--- config.mk ---
export PLATFORM = ihp-sg13g2
export DESIGN_NAME = traffic_phase_scheduler_flat
export DESIGN_NICKNAME = d
export VERILOG_FILES = /design/src/rtl/traffic_phase_scheduler_if.sv /design/src/rtl/traffic_phase_scheduler.sv /design/src/flat_wrapper.sv
export SDC_FILE = /design/constraint.sdc
export NUM_CORES = 1
export LEC_CHECK = 0
export ABC_AREA = 1
export BUFFER_PORTS_ARGS = -buffer_cell sg13g2_buf_4
export CORE_AREA = 24 24 87 90
export CTS_CLUSTER_SIZE = 5
export DETAILED_ROUTE_END_ITERATION = 6
export DIE_AREA = 0 0 111 114
export GPL_TIMING_DRIVEN = 0
export PLACE_DENSITY = 0.68
export SYNTH_ARGS = -nofsm -noshare
export SYNTH_HDL_FRONTEND = slang
export SYNTH_SLANG_ARGS = --single-unit
--- constraint.sdc ---
create_clock -name clk -period 1.9 [get_ports clk]
set_input_delay 0.19 -clock clk [delete_from_list [all_inputs] [get_ports clk]]
set_output_delay 0.19 -clock clk [all_outputs]
set_load 0.05 [all_outputs]
--- src/rtl/traffic_phase_scheduler_if.sv ---
// Signal bundle between the intersection controller and its lamp/sensor side.
// The master drives the run enable and the requests. The slave (the scheduler) drives the lamps, phase and timer.
interface traffic_phase_scheduler_if #(
   parameter int CW = 12
);
   logic          start;
   logic          c;
   logic          ped_req;
   logic          HG;
   logic          HY;
   logic          HR;
   logic          FG;
   logic          FY;
   logic          FR;
   logic          walk;
   logic [2:0]    phase;
   logic [CW-1:0] timer;

   modport master (
      output start, c, ped_req,
      input  HG, HY, HR, FG, FY, FR, walk, phase, timer
   );

   modport slave (
      input  start, c, ped_req,
      output HG, HY, HR, FG, FY, FR, walk, phase, timer
   );
endinterface

--- src/rtl/traffic_phase_scheduler.sv ---
// Highway/farm-road phase scheduler: one FSM with one shared down-counter for all phase durations.
// Optional pedestrian phase (ped_pend flag + PWALK) is compiled in with `define TRAFFIC_PED_REQ_EN.
module traffic_phase_scheduler #(
   parameter int CW    = 12,
   parameter int LONG  = 10,
   parameter int SHORT = 5,
   parameter int WALK  = 8
) (
   input  logic                      clk,
   input  logic                      reset,
   traffic_phase_scheduler_if.slave  bus
);

   typedef enum logic [2:0] {
      IDLE  = 3'd0,
      HGRN  = 3'd1,
      HYEL  = 3'd2,
      FGRN  = 3'd3,
      FYEL  = 3'd4,
      PWALK = 3'd5
   } state_t;

   localparam logic [CW-1:0] LONG_LD  = CW'(LONG - 1);
   localparam logic [CW-1:0] SHORT_LD = CW'(SHORT - 1);
   localparam logic [CW-1:0] WALK_LD  = CW'(WALK - 1);

   state_t        state_q, state_d;
   logic [CW-1:0] timer_q, timer_d;
   logic          expired;
   logic          ped_pend;

   assign expired = (timer_q == '0);

`ifdef TRAFFIC_PED_REQ_EN
   logic ped_pend_q, ped_pend_d;

   // Clearing on PWALK entry wins over a request on the same edge: that request is served.
   always_comb begin
      ped_pend_d = ped_pend_q;
      if (!bus.start || (state_d == PWALK && state_q != PWALK))
         ped_pend_d = 1'b0;
      else if (bus.ped_req)
         ped_pend_d = 1'b1;
   end

   always_ff @(posedge clk or negedge reset) begin
      if (!reset) ped_pend_q <= 1'b0;
      else        ped_pend_q <= ped_pend_d;
   end

   assign ped_pend = ped_pend_q;
`else
   logic unused_ped_req;
   assign unused_ped_req = bus.ped_req;
   assign ped_pend       = 1'b0;
`endif

   always_comb begin
      state_d = state_q;
      if (!bus.start) begin
         state_d = IDLE;
      end else begin
         case (state_q)
            IDLE:  state_d = HGRN;
            HGRN:  if (expired && (bus.c || ped_pend)) state_d = HYEL;
            HYEL:  if (expired) state_d = ped_pend ? PWALK : (bus.c ? FGRN : HGRN);
            FGRN:  if (expired || !bus.c || ped_pend) state_d = FYEL;
            FYEL:  if (expired) state_d = ped_pend ? PWALK : HGRN;
            PWALK: if (expired) state_d = bus.c ? FGRN : HGRN;
            default: state_d = IDLE;
         endcase
      end
   end

   // Every phase change reloads the shared counter; otherwise it counts down and parks at zero.
   always_comb begin
      timer_d = timer_q;
      if (!bus.start) begin
         timer_d = '0;
      end else if (state_d != state_q) begin
         case (state_d)
            HGRN, FGRN: timer_d = LONG_LD;
            HYEL, FYEL: timer_d = SHORT_LD;
            PWALK:      timer_d = WALK_LD;
            default:    timer_d = '0;
         endcase
      end else if (!expired) begin
         timer_d = timer_q - 1'b1;
      end
   end

   always_ff @(posedge clk or negedge reset) begin
      if (!reset) begin
         state_q <= IDLE;
         timer_q <= '0;
      end else begin
         state_q <= state_d;
         timer_q <= timer_d;
      end
   end

   always_comb begin
      bus.HG = 1'b0;
      bus.HY = 1'b0;
      bus.HR = 1'b0;
      bus.FG = 1'b0;
      bus.FY = 1'b0;
      bus.FR = 1'b0;
      case (state_q)
         HGRN:    begin bus.HG = 1'b1; bus.FR = 1'b1; end
         HYEL:    begin bus.HY = 1'b1; bus.FR = 1'b1; end
         FGRN:    begin bus.HR = 1'b1; bus.FG = 1'b1; end
         FYEL:    begin bus.HR = 1'b1; bus.FY = 1'b1; end
         default: begin bus.HR = 1'b1; bus.FR = 1'b1; end
      endcase
   end

`ifdef TRAFFIC_PED_REQ_EN
   assign bus.walk = (state_q == PWALK);
`else
   assign bus.walk = 1'b0;
`endif

   assign bus.phase = state_q;
   assign bus.timer = timer_q;

endmodule

--- src/flat_wrapper.sv ---
// flat-port wrapper written by rule: the top's interface ports become plain ports
module traffic_phase_scheduler_flat 
#(
   parameter int CW    = 12,
   parameter int LONG  = 10,
   parameter int SHORT = 5,
   parameter int WALK  = 8
)
  (clk, reset, bus_start, bus_c, bus_ped_req, bus_HG, bus_HY, bus_HR, bus_FG, bus_FY, bus_FR, bus_walk, bus_phase, bus_timer);
  traffic_phase_scheduler_if #(.CW(CW)) bus_i ();
  input  logic clk;
  input  logic reset;
  input wire logic [$bits(bus_i.start)-1:0] bus_start;
  input wire logic [$bits(bus_i.c)-1:0] bus_c;
  input wire logic [$bits(bus_i.ped_req)-1:0] bus_ped_req;
  output wire logic [$bits(bus_i.HG)-1:0] bus_HG;
  output wire logic [$bits(bus_i.HY)-1:0] bus_HY;
  output wire logic [$bits(bus_i.HR)-1:0] bus_HR;
  output wire logic [$bits(bus_i.FG)-1:0] bus_FG;
  output wire logic [$bits(bus_i.FY)-1:0] bus_FY;
  output wire logic [$bits(bus_i.FR)-1:0] bus_FR;
  output wire logic [$bits(bus_i.walk)-1:0] bus_walk;
  output wire logic [$bits(bus_i.phase)-1:0] bus_phase;
  output wire logic [$bits(bus_i.timer)-1:0] bus_timer;
  assign bus_i.start = bus_start;
  assign bus_i.c = bus_c;
  assign bus_i.ped_req = bus_ped_req;
  assign bus_HG = bus_i.HG;
  assign bus_HY = bus_i.HY;
  assign bus_HR = bus_i.HR;
  assign bus_FG = bus_i.FG;
  assign bus_FY = bus_i.FY;
  assign bus_FR = bus_i.FR;
  assign bus_walk = bus_i.walk;
  assign bus_phase = bus_i.phase;
  assign bus_timer = bus_i.timer;
  traffic_phase_scheduler #(.CW(CW), .LONG(LONG), .SHORT(SHORT), .WALK(WALK)) u_core (.clk(clk), .reset(reset), .bus(bus_i));
endmodule
=== Word-level counts from Yosys, hierarchy flattened ===
Index checks and enable logic that the tools add are counted.
Widths: inputs -> output; s select.

* Bits in read-only memories: 0
* Bits in latches: 0
* Register bits after elaboration: 15
* Memories: 0
* RAM bits: 0

* Equal/unequal tests: 12
* Order comparisons: 0
* Shift operators: 0
* Mux-type cells: 17
* Reduce and logical (&&, ||, !) cells: 10
* Div/mod/pow operators: 0
* Bitwise operators: 0
* Multiply operators: 0
* Add/subtract/negate cells: 1

{| class="wikitable"
|+ Operators with widths
! cell !! count
|-
| $mux 12 || 3
|-
| $mux 3 || 5
|-
| $pmux 3 s5 || 1
|-
| $eq 3x2->1 const B || 4
|-
| $eq 3x3->1 const B || 4
|-
| $logic_not 12->1 || 1
|-
| $pmux 4 s3 || 1
|-
| $sub 12x1->12 const B || 1
|-
| $reduce_or 2->1 || 5
|-
| $eq 3x1->1 const B || 2
|-
| $mux 1 || 6
|-
| $logic_not 3->1 || 1
|-
| $ne 3x3->1 || 1
|-
| $ne 3x3->1 const B || 1
|-
| $mux 2 || 1
|-
| $logic_and 1x1->1 || 1
|-
| $logic_not 1->1 || 1
|-
| $logic_or 1x1->1 || 1
|}

=== Depth between registers and ports, before layout ===
* Depth in word-level cells: 10
* Mapped depth: 16
* Depth with buffers taken out: 15

=== Worst setup path before layout ===
Ideal clock, no wire load.

* Path kind: reg-to-reg
* Start: reg u_core.state_q[1], in the netlist u_core.bus.phase[1]
* End: reg u_core.timer_q[0], in the netlist u_core.bus.timer[0]
* Slack: -0.136 ns
* Setup time: 0.127 ns
* Arrival: 1.909 ns
* Cell stages (with the launch flop): 13
* Cells stage by stage: dfrbpq_1 -> inv_1 -> nor3_1 -> a21o_1 -> nand3_1 -> nand3_1 -> nand2_2 -> nand2_2 -> nand2_2 -> nor2b_2 -> nand3_1 -> buf_4 -> o21ai_1

* Cells in the longest elaborated chain, start to end: 9
* Elaborated cells between the ends (all ways): 25

{| class="wikitable"
|+ RTL lines
! item !! RTL line !! source
|-
| start, declared || traffic_phase_scheduler.sv:27 || <nowiki>state_t state_q, state_d;</nowiki>
|-
| start signal, assigned || traffic_phase_scheduler.sv:97 || <nowiki>state_q <= state_d;</nowiki>
|-
| $eq 3x3->1 / $eq 3x2->1 (equally long branches) || traffic_phase_scheduler.sv:63 || <nowiki>case (state_q)</nowiki>
|-
| $reduce_or 2->1 (no source line) || - ||
|-
| $pmux 3 s5 || traffic_phase_scheduler.sv:63 ||
|-
| $mux 3 || traffic_phase_scheduler.sv:60 || <nowiki>if (!bus.start) begin</nowiki>
|-
| $eq 3x2->1 (tied with other cells) || traffic_phase_scheduler.sv:81 || <nowiki>case (state_d)</nowiki>
|-
| $reduce_or 2->1 || traffic_phase_scheduler.sv:81 ||
|-
| $pmux 4 s3 || traffic_phase_scheduler.sv:81 ||
|-
| $mux 12 || traffic_phase_scheduler.sv:80 || <nowiki>end else if (state_d != state_q) begin</nowiki>
|-
| $mux 12 || traffic_phase_scheduler.sv:78 || <nowiki>if (!bus.start) begin</nowiki>
|-
| end signal, assigned || traffic_phase_scheduler.sv:98 || <nowiki>timer_q <= timer_d;</nowiki>
|-
| end, declared || traffic_phase_scheduler.sv:28 || <nowiki>logic [CW-1:0] timer_q, timer_d;</nowiki>
|}

Parallel ways exist; a longest one is shown, timed or not.
A chain may end at the register's enable or synchronous reset.

=== Worst setup path after layout ===
* Start: reg u_core.timer_q[4], in the netlist u_core.bus.timer[4]
* End: reg u_core.timer_q[0], in the netlist u_core.bus.timer[0]

* Cells in the longest elaborated chain, start to end: 10
* Elaborated cells between the ends (all ways): 21

{| class="wikitable"
|+ RTL lines
! item !! RTL line !! source
|-
| $logic_not 12->1 (*) || traffic_phase_scheduler.sv:32 || <nowiki>assign expired = (timer_q == '0);</nowiki>
|-
| $logic_and 1x1->1 / $logic_or 1x1->1 (equally long branches) || traffic_phase_scheduler.sv:65, traffic_phase_scheduler.sv:67 ||
|-
| $mux 3, on equally long branches || traffic_phase_scheduler.sv:65, traffic_phase_scheduler.sv:67 ||
|-
| $pmux 3 s5 || traffic_phase_scheduler.sv:63 ||
|-
| $mux 3 || traffic_phase_scheduler.sv:60 ||
|-
| $eq 3x2->1 (tied with other cells) || traffic_phase_scheduler.sv:81 ||
|-
| $reduce_or 2->1 || traffic_phase_scheduler.sv:81 ||
|-
| $pmux 4 s3 || traffic_phase_scheduler.sv:81 ||
|-
| $mux 12 || traffic_phase_scheduler.sv:80 ||
|-
| $mux 12 || traffic_phase_scheduler.sv:78 ||
|}

Every way passes the cells marked *; elsewhere a longest branch is shown, timed or not.

==> flow_summary.json <==
{
  "crit_type": "reg -> reg",
  "tap_cells": 0,
  "synth_flop_cell": "dfrbpq_1",
  "cts-root-buf": "buf_2",
  "cp-startpoint": "u_core.bus.timer[4]",
  "crit_top_cell": "nand3_1",
  "design.core.area_um2": 3800,
  "place_hpwl_mm": 2.91,
  "startpoint_type": "flop",
  "clkLatencyLatePin_ps": 180,
  "hold_viol": 0,
  "layout_min_cycle_time_ps": 1710,
  "crit_buf_inv": 2,
  "min_from": "bus_start",
  "track_usage": 0.0417,
  "num_rows": 16,
  "drc": 0,
  "r2r_slack_ps": 190,
  "synth_seq_cells": 15,
  "h-tree-depth": 2,
  "worstPathRequired_ps": 1950,
  "swShare": 0.436,
  "final_layout_size_suffix_gt1_frac": 0.309,
  "dp.cells": 153,
  "drv_fanout": 0,
  "dieArea_um2": 12700,
  "ant_nets": 0,
  "tritoncts": "done",
  "finalSetupViolations": 0,
  "grt_pass1_wl_mm": 5.72,
  "synth_cells": 126,
  "drv_cap": 0,
  "p_total_uw": 1800,
  "p_int_uw": 1010,
  "outcome": "finished, final reports clean",
  "ys_seq_area_frac": 0.431,
  "vias": 920,
  "worst_pin_slew_ps": 239,
  "fin_setup_tns_ps": 0,
  "hp-class": "in -> reg",
  "antenna_cells": 0,
  "worstPathArrival_ps": 1750,
  "gp_congestion": 0.495,
  "hold_depth": 3,
  "cpLargestDelayFamily": "simple AND/OR/NAND/NOR gates",
  "initial_utilization": 0.448,
  "antenna_found_initial": 0,
  "r2r-end": "u_core.bus.timer[0]",
  "io_pins": 27,
  "rsz0062_at_grt": "false",
  "final_area_um2": 2170,
  "io_buffers": 23,
  "drt-metal2-wl_mm": 2.07,
  "area_growth_syn_to_layout_pct": 27.3,
  "crit_slowest_cell": "dfrbpq_1",
  "die_x_um": 111,
  "cp-end-kind": "flop",
  "whs_ps": 191,
  "power_frac_clock": 0.071,
  "fin_worst_skew_ps": 11.2,
  "grt_pass1_vias": 930,
  "netlist_area_um2": 1700,
  "via_per_inst": 5.68,
  "metal4WireLength_um": 153,
  "post_drt_wl_per_cell_um": 22.0,
  "pwr-share-comb": 0.579,
  "cts-buffers-inserted": 5,
  "clkSinkCount": 15,
  "dr_wl_metal3_mm": 1.34,
  "seqPwrFrac": 0.350,
  "placed_area_um2": 2090,
  "hold_path_end": "u_core.bus.timer[2]",
  "drv_slew": 0,
  "final_nets": 168,
  "grt-ovfl-total": 0,
  "clockBufferDepth": 2,
  "power_density_nw_per_um2": 828,
  "drt_first_pass_iters": 4,
  "min_period_over_period": 0.898,
  "worstPathMaxFanout": 8,
  "ctsHoldBuffers": 0,
  "yosysWarningCount": 1,
  "fmax_mhz": 586,
  "cp_cell_sequence": "nor2_2, nand2_1, nor2_2, nand3_1, nor2_2, nand3_1, nand3_1, nand2_2, nand2_2, nand2_2, nor2b_2, nand3_1, buf_4, buf_2, o21ai_1",
  "critPathMaxStageDelay_ps": 220,
  "syn_avg_cell_area_um2": 13.5,
  "slew_headroom": 0.905,
  "path_clk_slew_ps": 50,
  "p_switching_uw": 783,
  "grt_max_degree": 9,
  "cp.depth": 15,
  "final_cells": 162,
  "r2r-start": "u_core.bus.timer[4]",
  "irDropWorstVdd_uv": 5840,
  "drtIter0Drc": 50,
  "synth_cell_type_count": 23,
  "wirelength_mm": 3.56,
  "r2r_cells": 15,
  "p_leak_uw": 0.114,
  "mappedNetlistNets": 131,
  "dieHeight_um": 114
}
worst max path at each step:
stage	end	slack, ps
6_report	u_core.bus.timer[0]	190
5_1_grt	u_core.bus.timer[0]	10
4_1_cts	u_core.bus.timer[0]	80
3_5_place_dp	u_core.bus.timer[0]	30
3_3_place_gp	u_core.bus.timer[0]	270
2_1_floorplan	u_core.bus.timer[0]	140
cell families (layout without fill, tap and decap cells):
group,after synthesis,count (layout),share of synthesized area
other cells,1,1,0.00426
compound gates,12,12,0.0682
buf+inv,23,59,0.0841
xor+xnor,4,4,0.0341
simple gates,71,71,0.378
flops,15,15,0.431
cell type report:
| type | count | area [um2] |
|---|---|---|
| Buffer | 4 | 45.4 |
| Clock buffer | 5 | 45.4 |
| Clock inverter | 1 | 5.44 |
| Fill cell | 220 | 1630 |
| Inverter | 19 | 103 |
| Multi-Input combinational cell | 87 | 840 |
| Sequential cell | 15 | 735 |
| Tie cell | 1 | 7.26 |
| Timing Repair Buffer | 30 | 386 |
cell usage after synthesis, types with 2 or more instances:
cell type	instances	area share
a21o_1	2	0.015
a21oi_1	8	0.043
buf_2	2	0.011
dfrbpq_1	15	0.43
inv_1	19	0.061
nand2_1	19	0.081
nand2_2	6	0.038
nand3_1	11	0.059
nand4_1	3	0.019
nor2_1	9	0.038
nor2_2	5	0.032
nor2b_1	4	0.021
nor2b_2	3	0.022
nor3_1	7	0.037
o21ai_1	2	0.011
xnor2_1	4	0.034
power by group through the flow:
stage          Clock [uW]  Combinational [uW]  Sequential, uW
4_1_cts               134                1020             629
6_report              128                1040             628
2_1_floorplan           0                 565             781
3_3_place_gp            0                 981             633
3_5_place_dp            0                1000             636
5_1_grt               150                1140             640
metal layers:
| layer | vias up | GRT usage | part of all wire |
|---|---|---|---|
| Metal5 | - | 0 | 0 |
| Metal3 | 33 | 0.0583 | 0.38 |
| Metal1 | 485 | - | - |
| Metal4 | 0 | 0.000771 | 0.043 |
| Metal2 | 402 | 0.116 | 0.58 |
what timing repair did:
item	4_1_cts	5_1_grt
hold endpoints to repair	0	0
setup buffers	1	2
gates resized for setup	0	2
setup endpoints to repair	1	8
pin swaps	1	0
registers in the layout, indices dropped and copies added (netlist names):
signal and count:
u_core.bus.timer 12, u_core.bus.phase 3
cell usage in the layout, fill, tap and decap left out, types with 5 or more instances in the layout:
cell,synthesis,routed
buf_1,1,7
nand2_2,6,6
buf_4,1,25
nand3_1,11,11
inv_1,19,20
a21oi_1,8,8
nor2_2,5,5
nand2_1,19,19
nor2_1,9,9
buf_2,2,7
dfrbpq_1,15,15
worst reg2reg max path, stage delays in order, from the launching register on:
cell and delay [ps]:
dfrbpq_1 220, nor2_2 80, nand2_1 100, nor2_2 100, nand3_1 170, nor2_2 100, nand3_1 80, nand3_1 80
nand2_2 70, nand2_2 40, nand2_2 50, nor2b_2 90, nand3_1 100, buf_4 100, buf_2 120, o21ai_1 100
metrics by stage:
step	worst slack, ps	utilization
after floorplan	135	-
after global placement	271	0.542
after detailed placement	34.9	0.549
after CTS	77.2	0.564
after global routing	14.5	0.570
final	194	0.570
No activity file was read; power rests on OpenSTA's default activity.
